## src/rtl/quotient_bcd_encoder.sv

```systemverilog
// Serial MSB-first binary quotient to excess-3 decimal digits.
// Collects QW bits, runs sequential double-dabble, then emits ND digits most significant first.
module quotient_bcd_encoder #(
    parameter int QW = 10,
    parameter int ND = 4
) (
    input  logic       clk,
    input  logic       rst_n,
    input  logic       in_valid,
    input  logic       in_data,
    output logic       out_valid,
    output logic [3:0] out_data
);

    localparam int CNT_MAX = (QW > ND) ? QW : ND;
    localparam int CW      = $clog2(CNT_MAX + 1);
    localparam int BW      = 4 * ND;

    localparam logic [CW-1:0] LAST_BIT = CW'(QW - 1);
    localparam logic [CW-1:0] LAST_DIG = CW'(ND - 1);

    typedef enum logic [1:0] {
        IDLE    = 2'd0,
        COLLECT = 2'd1,
        CONVERT = 2'd2,
        EMIT    = 2'd3
    } state_e;

    state_e          state_q, state_d;
    logic [QW-1:0]   quo_q, quo_d;
    logic [CW-1:0]   cnt_q, cnt_d;
    logic [BW-1:0]   bcd_q, bcd_d;
    logic            out_valid_q, out_valid_d;
    logic [3:0]      out_data_q, out_data_d;
    logic [BW-1:0]   bcd_adj;

    // Add 3 to every nibble >= 5 so that the following left shift carries correctly into the next decade.
    function automatic logic [BW-1:0] dabble_adjust(input logic [BW-1:0] bcd);
        logic [BW-1:0] adj;
        adj = bcd;
        for (int i = 0; i < ND; i++) begin
            if (bcd[4*i +: 4] >= 4'd5) begin
                adj[4*i +: 4] = bcd[4*i +: 4] + 4'd3;
            end
        end
        return adj;
    endfunction

    function automatic logic [3:0] excess3(input logic [3:0] digit);
        return digit + 4'd3;
    endfunction

    assign bcd_adj = dabble_adjust(bcd_q);

    always_comb begin
        state_d     = state_q;
        quo_d       = quo_q;
        cnt_d       = cnt_q;
        bcd_d       = bcd_q;
        out_valid_d = 1'b0;
        out_data_d  = 4'b0000;

        case (state_q)
            IDLE: begin
                if (in_valid) begin
                    // First bit lands at the LSB and reaches bit QW-1 after the remaining QW-1 shifts.
                    quo_d   = {{(QW-1){1'b0}}, in_data};
                    cnt_d   = CW'(1);
                    state_d = COLLECT;
                end
            end

            COLLECT: begin
                if (in_valid) begin
                    quo_d = {quo_q[QW-2:0], in_data};
                    if (cnt_q == LAST_BIT) begin
                        cnt_d   = '0;
                        bcd_d   = '0;
                        state_d = CONVERT;
                    end else begin
                        cnt_d = cnt_q + 1'b1;
                    end
                end else begin
                    quo_d   = '0;
                    cnt_d   = '0;
                    state_d = IDLE;
                end
            end

            CONVERT: begin
                bcd_d = (bcd_adj << 1) | BW'(quo_q[QW-1]);
                quo_d = quo_q << 1;
                if (cnt_q == LAST_BIT) begin
                    cnt_d   = '0;
                    state_d = EMIT;
                end else begin
                    cnt_d = cnt_q + 1'b1;
                end
            end

            EMIT: begin
                out_valid_d = 1'b1;
                out_data_d  = excess3(bcd_q[BW-1 -: 4]);
                bcd_d       = bcd_q << 4;
                if (cnt_q == LAST_DIG) begin
                    cnt_d   = '0;
                    state_d = IDLE;
                end else begin
                    cnt_d = cnt_q + 1'b1;
                end
            end

            default: begin
                cnt_d   = '0;
                state_d = IDLE;
            end
        endcase
    end

    always_ff @(posedge clk or negedge rst_n) begin
        if (!rst_n) begin
            state_q     <= IDLE;
            quo_q       <= '0;
            cnt_q       <= '0;
            bcd_q       <= '0;
            out_valid_q <= 1'b0;
            out_data_q  <= 4'b0000;
        end else begin
            state_q     <= state_d;
            quo_q       <= quo_d;
            cnt_q       <= cnt_d;
            bcd_q       <= bcd_d;
            out_valid_q <= out_valid_d;
            out_data_q  <= out_data_d;
        end
    end

    assign out_valid = out_valid_q;
    assign out_data  = out_data_q;

endmodule

```

## config.mk

```make
export PLATFORM = asap7
export DESIGN_NAME = quotient_bcd_encoder
export DESIGN_NICKNAME = d
export VERILOG_FILES = /design/src/rtl/quotient_bcd_encoder.sv
export SDC_FILE = /design/constraint.sdc
export NUM_CORES = 1
export LEC_CHECK = 0
export BUFFER_PORTS_ARGS = -buffer_cell BUFx2_ASAP7_75t_R
export CORE_ASPECT_RATIO = 0.5
export CORE_UTILIZATION = 30
export CORNER = TC
export DETAILED_ROUTE_END_ITERATION = 12
export GPL_TIMING_DRIVEN = 0
export SLEW_MARGIN = 10
export SYNTH_ARGS = -nofsm -noshare
export SYNTH_HDL_FRONTEND = slang
export SYNTH_SLANG_ARGS = --single-unit
```

## constraint.sdc

```tcl
# times in ps, capacitances in fF
create_clock -name clk -period 440 [get_ports clk]
set_input_delay 88 -clock clk [delete_from_list [all_inputs] [get_ports clk]]
set_output_delay 88 -clock clk [all_outputs]
set_load 5 [all_outputs]
```

==> metrics.cfg, run 1 <==
[status]
status=completed

[timing]
relSlewSlack_pct=45.7
period_share_pct=58.3
rsz0062_at_grt=false
finalSetupViolCount=0
slew_violations=0
setup_slack_ps=183
worst_pin_slew_ps=174
finClkSkew_ps=3.94
report.final.hold_viol_count=0
period_minus_slack_ps=257
final.setup.tns_ps=0
clock.fmax_mhz=3900

[logic_synthesis]
synth-seq-cells=37
ys_types=33
synth_comb_area_leader=compound AO/OA/AOI/OAI gates
netlist_instances=215
avgSynthCellArea_sq_um=0.147
yosysSeqAreaShare_pct=44.4
netlist_area_sq_um=31.6
synth_simple_gate_area_share_pct=16.2
synthXorXnorAreaFrac_pct=2.54
synthAdderAreaFrac_pct=0
synth_compound_area_share_pct=28.4
synth_warnings=1

[hold_path]
holdPathEnd=quo_q[1]$_DFFE_PN0P_
min_path_cells=1
hp-start=quo_q[0]$_DFFE_PN0P_
hold_class=flop to flop

[global_route]
grt_pass1_vias=1949
track_usage_pct=4.73
grt_overflow_total=0
grt_first_pass_wirelength_um=942
grt_max_degree=38

[pwr]
intPower_uw=236
pwr-share-seq_pct=35.3
ir_worst_vdd_v=0.00213
clock_power_share_pct=16.2
powerDensity_mw_per_mm2=11100
power_frac_comb_pct=48.5
switching_share_pct=41.0
p_leak_nw=23.8
p_sw_uw=164

[route]
drt-vias-per-instance=6.90
routed_wl_um=575
drc=0
vias=2200
firstDrtPassIters=4
drt-initial-drc-count=59
wl_per_cell_um=1.80
final_antenna_net_count=0

[placement]
gp_congestion=0.567
detailed_place_hpwl_um=402
place_ws_ps=157
numPortBuffers=8

[clock_tree]
clk_pin_slew_ps=24
cts_buffer_depth=2
post_cts_resize_count=0
cts-root-buf=BUFx4
cts_tree=built
clkSinkCount=37
cts_made_buffers=5
clkLatencyLatePin_ps=56
htree_levels=2
hold_buffers=0
postCtsSetupBuffers=0

[die]
initial_utilization_pct=31.1
die_x_um=16.5
num_rows=26
core_sq_um=102
io_pins=9
dieArea_sq_um=153
die_h_um=9.25

[cells_and_area]
nets=270
final_cell_mix=DFFASRHQNx1 (37), TIEHIx1 (37), INVx1 (28)
area_delta_synth_final_pct=14.3
fillers=459
n_antenna_cell=0
drive_gt1_share_pct=28.1

[setup_path]
worst_r2r_endpoint=quo_q[7]$_DFFE_PN0P_
cp_data_required_time_ps=475
critPathArrivalTime_ps=292
reg2reg_from=state_q[1]$_DFFE_PN0P_
path_max_fanout=10
startpoint_type=flop
crit_type=flop to flop
end_kind=flop
rr_worst_depth=5
worst-r2r-setup-slack_ps=183

[flow_run]
cap_violations=0

Yosys cell counts:
cell         count  area, sq um
AND2x2           9        0.787
AO32x1           6        0.700
OA211x2          4        0.467
AOI21x1          1        0.117
OAI21x1          4        0.467
XNOR2x2          4        0.642
AOI22x1          1        0.146
OR4x1            3        0.306
NOR2x1           7        0.612
TIEHIx1          1       0.0437
AO221x1          6        0.875
INVx1           28         1.22
XOR2x2           1        0.160
OR5x1            1        0.117
OR3x1            8        0.700
AO22x1           3        0.394
AO21x1          16         1.40
OA31x2           1        0.219
OA21x2          15         1.53
AND2x4           1        0.146
OAI22x1         10         1.46
AO222x2          3        0.525
DFFASRHQNx1     37         14.0
BUFx6f           3        0.437
AO31x2           2        0.467
OR2x2            1       0.0875
AND4x1           2        0.204
BUFx2           13        0.948
AOI221x1         1        0.204
NAND2x1         13         1.14
NAND2x2          2        0.292
AND3x1           7        0.612
AND5x1           1        0.117
layer usage:
metal,wire [um],track usage (%)
M4,45,1.10
M2,232,11.7
M6,0,0
M7,0,0
M3,286,9.16
M5,10,1.04
area by class of cell:
class	instances	area (sq um)	area share, %
plain buffers	16	1.39	3.84
clock buffers	6	0.685	1.90
clock inverters	2	0.160	0.444
inverters	28	1.22	3.39
multi-input cells	133	14.9	41.3
flip-flops and latches	37	14.0	38.9
well taps	52	1.52	4.20
tie cells	37	1.62	4.48
repair buffers	8	0.583	1.62
state kept, by name, indices dropped and copies added (netlist names):
| register | flops |
|---|---|
| state_q | 2 |
| quo_q | 10 |
| cnt_q | 4 |
| out_valid | 1 |
| bcd_q | 16 |
| out_data | 4 |
through the flow:
step / power, mW / util (%) / instances / instance area (sq um) / hold WS [ps]
after floorplan: 0.312 / - / 251 / 33.1 / 55.8
after global placement: 0.333 / 34.7 / 311 / 35.2 / 57.1
after detailed placement: 0.336 / 34.7 / 311 / 35.2 / 57.5
after CTS: 0.401 / 35.5 / 319 / 36.1 / 56.9
after global routing: 0.415 / 35.5 / 319 / 36.1 / 58.7
final: 0.400 / 35.5 / 319 / 36.1 / 56.1
logic make-up after synthesis:
| group | count (synthesis) |
|---|---|
| AND/OR/NAND/NOR | 55 |
| AO/OA/AOI/OAI | 73 |
| XOR/XNOR | 5 |
| buffers and inverters | 44 |
| flip-flops | 37 |
| other | 1 |
power groups by stage:
stage / combinational [mW] / sequential, mW / clock, mW
floorplan: 0.173 / 0.139 / 0
detailed placement: 0.193 / 0.144 / 0
finish: 0.194 / 0.141 / 0.0650
global placement: 0.191 / 0.143 / 0
global route: 0.203 / 0.144 / 0.0689
CTS: 0.194 / 0.141 / 0.0664
critical path, stage by stage, from the launching register on:
cell         delay, ps
DFFASRHQNx1         74
INVx1               24
BUFx2               40
NAND2x1             28
AND2x2              46
OAI22x1             21
worst max-delay path by stage:
stage,slack [ps],depth (start not counted),from,endpoint
2_1_floorplan,199,5,in_valid,cnt_q[3]$_DFFE_PN0P_
3_5_place_dp,157,6,in_valid,cnt_q[3]$_DFFE_PN0P_
3_3_place_gp,158,6,in_valid,cnt_q[3]$_DFFE_PN0P_
4_1_cts,185,5,state_q[1]$_DFFE_PN0P_,quo_q[7]$_DFFE_PN0P_
6_report,183,5,state_q[1]$_DFFE_PN0P_,quo_q[7]$_DFFE_PN0P_
5_1_grt,177,5,state_q[1]$_DFFE_PN0P_,quo_q[7]$_DFFE_PN0P_
No activity file was read; power rests on OpenSTA's default activity.
==> run 2: changes to the inputs <==
Settings changed: ABC_AREA from default to 1.
Clock period 440 ps to 230 ps, I/O delays scaled along.
==> run 2 against run 1 <==
Flip-flop and latch count stayed put. Power is 120% higher. Non-clock buffer count is 13 higher. Wire length is 6.1% lower. Clock power is 83% higher. Highest routed layer unchanged. Die area is 3.5% higher. Worst setup slack worse by 180 ps. Largest power group unchanged.
==> metrics.cfg, run 2 <==
[cells_and_area]
final_cell_mix=DFFASRHQNx1 (37), TIEHIx1 (37), INVx1 (28)
n_antenna_cell=0
max_flop_register=bcd_q
area_delta_synth_final_pct=19.8
drive_gt1_share_pct=27.9
fin_area_sq_um=39.4
nets=301
largest_reg_flops=16
biggestRegsByFlops=bcd_q: 16 flops, quo_q: 10 flops

[global_route]
track_usage_pct=4.39
grt_pass1_vias=1906
grt_first_pass_wirelength_um=901
grt_overflow_total=0
grt_max_degree=38

[timing]
worst_pin_slew_ps=167
period_share_pct=98.6
period_minus_slack_ps=227
clock.fmax_mhz=4410
relSlewSlack_pct=47.9
fin_hold_ws_ps=9.80
finClkSkew_ps=3.76
rsz0062_at_grt=true
finalSetupViolCount=0
final.setup.tns_ps=0
report.final.hold_viol_count=0
slew_violations=0

[route]
drt-initial-drc-count=20
drc=0
wl_per_cell_um=1.53
routed_wl_um=540
drt-vias-per-instance=5.90
vias=2078
firstDrtPassIters=2
final_antenna_net_count=0

[logic_synthesis]
synth-seq-cells=37
synthTopCellsByCount=DFFASRHQNx1 (37), INVx1 (29), NAND2x1 (25)
synthXorXnorAreaFrac_pct=3.90
ys_types=29
ys.flop_type=DFFASRHQNx1
avgSynthCellArea_sq_um=0.147
ys_top_cells_by_area=DFFASRHQNx1 (43%), AOI21x1 (6.7%), NAND2x1 (6.6%)
synth_top_area_share_pct=42.6
synth_top_area_cell=DFFASRHQNx1
synth.most_common_cell=DFFASRHQNx1
netlist_area_sq_um=32.9
synthAdderAreaFrac_pct=0
yosysSeqAreaShare_pct=42.6
synth_simple_gate_area_share_pct=22.8
synth_comb_area_leader=simple AND/OR/NAND/NOR gates
netlist_instances=224
synth_warnings=1
synth_compound_area_share_pct=22.6
synth-async-reset-ratio_pct=100

[clock_tree]
hold_buffers=0
htree_levels=2
cts_made_buffers=5
cts_tree=built
clk_pin_slew_ps=25
clkSinkCount=37
cts_buffer_depth=2
cts-root-buf=BUFx4
clkLatencyLatePin_ps=57

[pwr]
p_sw_uw=387
p_leak_nw=30.7
power_frac_comb_pct=52.6
pwr-share-seq_pct=33.8
intPower_uw=485
powerDensity_mw_per_mm2=22100
switching_share_pct=44.4
ir_worst_vdd_v=0.00481
clock_power_share_pct=13.6

[setup_path]
path_max_fanout=7
critPathArrivalTime_ps=265
crit_type=flop to flop
cp_data_required_time_ps=268
end_kind=flop
rr_worst_depth=5
worst_r2r_endpoint=bcd_q[6]$_DFFE_PN0P_
cpMostUsedCell=AOI21x1
cpPeakStageDelay_ps=86
worst-r2r-setup-slack_ps=3
startpoint_type=flop
reg2reg_from=state_q[0]$_DFFE_PN0P_
crit_chain=INVx3 -> AOI21x1 -> AOI21x1 -> NOR2x1 -> AOI21x1
cpMaxStageDelayCell=DFFASRHQNx1

[placement]
detailed_place_hpwl_um=374
numPortBuffers=8
place_area_sq_um=36.6
gp_congestion=0.520

[die]
core_sq_um=107
initial_utilization_pct=30.6
num_rows=27
die_x_um=16.8
io_pins=9
die_h_um=9.41
dieArea_sq_um=158

[hold_path]
hold_class=primary input to flop
holdPathEnd=quo_q[0]$_DFFE_PN0P_
min_path_cells=2
hp-start=in_data

[flow_run]
cap_violations=0

[status]
status=completed

==> run 2: cell types whose count changed after synthesis, moves of 7 or more <==
cell / previous run / this run
AO21x1: 16 / 6
AOI21x1: 1 / 19
BUFx2: 13 / 1
NAND2x1: 13 / 25
NOR2x1: 7 / 24
OA21x2: 15 / 2
OAI21x1: 4 / 11
OR3x1: 8 / 0
XOR2x2: 1 / 8
==> run 2: kinds of logic (layout without fill, tap and decap cells) <==
family          after synthesis  in the layout
buf+inv                      41             78
other cells                   1             37
compound gates               60             60
flops                        37             37
xor+xnor                      8              8
simple gates                 77             78
==> run 2: what timing repair did <==
action | in CTS | in global routing
endpoints found under the hold margin | 0 | 0
setup endpoints to repair | 18 | 18
setup buffers | 12 | 11
gates cloned | 0 | 1
pin swaps | 3 | 6
gates resized for setup | 4 | 2
==> run 2: cell type report <==
cell class | count | area, sq um
Buffer | 6 | 0.831
Clock buffer | 5 | 0.510
Clock inverter | 3 | 0.262
Fill cell | 521 | 68.0
Inverter | 33 | 1.57
Multi-Input combinational cell | 146 | 16.3
Sequential cell | 37 | 14.0
Tap cell | 54 | 1.57
Tie cell | 37 | 1.62
Timing Repair Buffer | 31 | 2.74
==> run 2: worst max path at each step <==
stage | end | cells after the start | startpoint | slack (ps)
3_5_place_dp | bcd_q[6]$_DFFE_PN0P_ | 5 | state_q[0]$_DFFE_PN0P_ | -27
5_1_grt | bcd_q[6]$_DFFE_PN0P_ | 5 | state_q[0]$_DFFE_PN0P_ | -4
4_1_cts | quo_q[0]$_DFFE_PN0P_ | 5 | state_q[0]$_DFFE_PN0P_ | -5
3_3_place_gp | bcd_q[5]$_DFFE_PN0P_ | 5 | state_q[0]$_DFFE_PN0P_ | -23
2_1_floorplan | bcd_q[3]$_DFFE_PN0P_ | 6 | state_q[0]$_DFFE_PN0P_ | -6
6_report | bcd_q[6]$_DFFE_PN0P_ | 5 | state_q[0]$_DFFE_PN0P_ | 3
==> run 2: power by group through the flow <==
stage	clock network, mW	logic, mW	registers (mW)
4_1_cts	0.120	0.425	0.298
5_1_grt	0.127	0.480	0.299
6_report	0.119	0.459	0.295
2_1_floorplan	0	0.360	0.302
3_3_place_gp	0	0.386	0.308
3_5_place_dp	0	0.390	0.309
==> run 2: metal layers <==
layer / up-vias / track usage (%) / routed length, um
M7: - / 0 / 0
M4: 13 / 1.14 / 29
M2: 1180 / 9.82 / 219
M6: 0 / 0 / 0
M1: 827 / - / -
M3: 58 / 8.98 / 278
M5: 0 / 1.32 / 11
==> run 2: per-stage QoR <==
stage	util (%)	power (mW)	setup WS, ps	std cells
floorplan	-	0.661	-6.18	260
global placement	34.1	0.694	-22.9	322
detailed placement	34.1	0.700	-27.4	322
CTS	35.8	0.843	-4.92	342
global route	36.7	0.906	-4.00	352
finish	36.7	0.872	3.18	352
==> run 2: critical path, delay by kind of cell, from the launching register on <==
| kind | cells | cell delay [ps] |
|---|---|---|
| compound gates | 3 | 72 |
| buf+inv | 1 | 27 |
| flops | 1 | 86 |
| simple gates | 1 | 22 |
==> run 3: changes to the inputs <==
Settings changed: CORE_UTILIZATION 30 to 35.
==> run 3 against run 2 <==
Critical path depth up 1. Sequential power down 2%. Final cell count down 2.6%. Non-clock buffer count down 3. Core utilization up 5.4 points. Largest power group unchanged.
==> metrics.cfg, run 3 (synthesized netlist as in run 2, its figures left out) <==
[setup_path]
rr_worst_depth=6
path_max_fanout=4
worst_r2r_endpoint=cnt_q[3]$_DFFE_PN0P_
cp_data_required_time_ps=271
startpoint_type=flop
crit_type=flop to flop
reg2reg_from=cnt_q[1]$_DFFE_PN0P_
end_kind=flop
critPathArrivalTime_ps=265
worst-r2r-setup-slack_ps=6

[cells_and_area]
fillers=471
nets=297
max_flop_register=bcd_q
final_cell_mix=DFFASRHQNx1 (37), TIEHIx1 (37), INVx1 (29)
fin_cells=343
n_antenna_cell=0
area_delta_synth_final_pct=18.1
largest_reg_flops=16
biggestRegsByFlops=bcd_q: 16 flops, quo_q: 10 flops
fin_area_sq_um=38.9
drive_gt1_share_pct=26.6

[clock_tree]
cts_tree=built
cts_buffer_depth=2
cts_made_buffers=5
clkLatencyLatePin_ps=55
htree_levels=2
cts-root-buf=BUFx4
clkSinkCount=37
clk_pin_slew_ps=22

[route]
wl_per_cell_um=1.51
firstDrtPassIters=3
final_antenna_net_count=0
drc=0
drt-initial-drc-count=49
routed_wl_um=518
vias=2038
drt-vias-per-instance=5.94

[placement]
place_area_sq_um=36.5
place_inst=318
gp_congestion=0.501
numPortBuffers=8
place_ws_ps=-28.6
detailed_place_hpwl_um=371

[status]
status=completed

[pwr]
p_leak_nw=30.0
powerDensity_mw_per_mm2=22000
total_power_uw=853
ir_worst_vdd_v=0.00491

[global_route]
m3_usage_pct=9.62
grt_use_m4_pct=1.70
grt_first_pass_wirelength_um=884
grt_max_degree=38
grt_overflow_total=0
grt-busiest-layer=M2
grt_pass1_vias=1886
m2_usage_pct=11.5
track_usage_pct=4.95

[timing]
report.final.hold_viol_count=0
setup_slack_ps=6.14
rsz0062_at_grt=true
clock.fmax_mhz=4470
finalSetupViolCount=0
worst_pin_slew_ps=167
slew_violations=0
finClkSkew_ps=2.95
period_share_pct=97.3
relSlewSlack_pct=47.7
period_minus_slack_ps=224

[flow_run]
cap_violations=0

[die]
dieArea_sq_um=139
core_sq_um=92.2
num_rows=25
die_h_um=8.86
io_pins=9
die_x_um=15.7
initial_utilization_pct=35.7

[hold_path]
hp-start=in_data
holdPathEnd=quo_q[0]$_DFFE_PN0P_
hold_class=primary input to flop
min_path_cells=2

run 3: critical path, cell delays in order (launching register included):
cell	delay (ps)
DFFASRHQNx1	75
BUFx3	27
INVx1	9
NAND2x1	26
NOR2x1	18
XOR2x2	35
AO21x1	18
run 3: where the power goes:
part / switching [mW] / leakage (nW) / total [mW] / internal, mW
clock: 0.0614 / 0.904 / 0.120 / 0.0582
sequential: 0.0531 / 6.15 / 0.290 / 0.237
combinational: 0.256 / 22.9 / 0.443 / 0.187
total: 0.370 / 30.0 / 0.853 / 0.483
run 3: cell type report:
class | count | area, sq um | area share [%]
Tie cell | 37 | 1.62 | 4.17
Inverter | 33 | 1.56 | 4.02
Sequential cell | 37 | 14.0 | 36.1
Timing Repair Buffer | 26 | 2.16 | 5.55
Tap cell | 50 | 1.46 | 3.75
Multi-Input combinational cell | 145 | 16.2 | 41.7
Buffer | 8 | 1.06 | 2.74
Clock buffer | 7 | 0.758 | 1.95
run 3: what timing repair did:
| item | in CTS | in global routing |
|---|---|---|
| pin swaps | 2 | 7 |
| resized for setup | 2 | 0 |
| endpoints found under the setup margin | 18 | 18 |
| hold buffers | 0 | 0 |
| hold endpoints to repair | 0 | 0 |
| setup buffers | 9 | 9 |
run 3: worst max path at each step:
stage | startpoint | endpoint | slack, ps | cells after the start
after floorplan | state_q[0]$_DFFE_PN0P_ | bcd_q[3]$_DFFE_PN0P_ | -6 | 6
after global placement | state_q[0]$_DFFE_PN0P_ | bcd_q[6]$_DFFE_PN0P_ | -28 | 5
after detailed placement | state_q[0]$_DFFE_PN0P_ | bcd_q[6]$_DFFE_PN0P_ | -29 | 5
after CTS | state_q[1]$_DFFE_PN0P_ | state_q[1]$_DFFE_PN0P_ | 0.9 | 7
after global routing | cnt_q[1]$_DFFE_PN0P_ | bcd_q[3]$_DFFE_PN0P_ | -1 | 6
final | cnt_q[1]$_DFFE_PN0P_ | cnt_q[3]$_DFFE_PN0P_ | 6 | 6
run 3: metal layers:
layer / vias up / routed length, um
M1: 817 / -
M2: 1169 / 232
M3: 43 / 252
M4: 9 / 24
M5: 0 / 8
M6: 0 / 0
M7: - / 0
run 3: stage by stage:
stage	setup TNS, ps	utilization (%)	hold slack, ps
2_1_floorplan	-55.1	-	24.8
3_3_place_gp	-289	39.6	58.9
3_5_place_dp	-317	39.6	59.4
4_1_cts	0	41.3	11.3
5_1_grt	-1.79	42.1	11.1
6_report	0	42.1	12.1
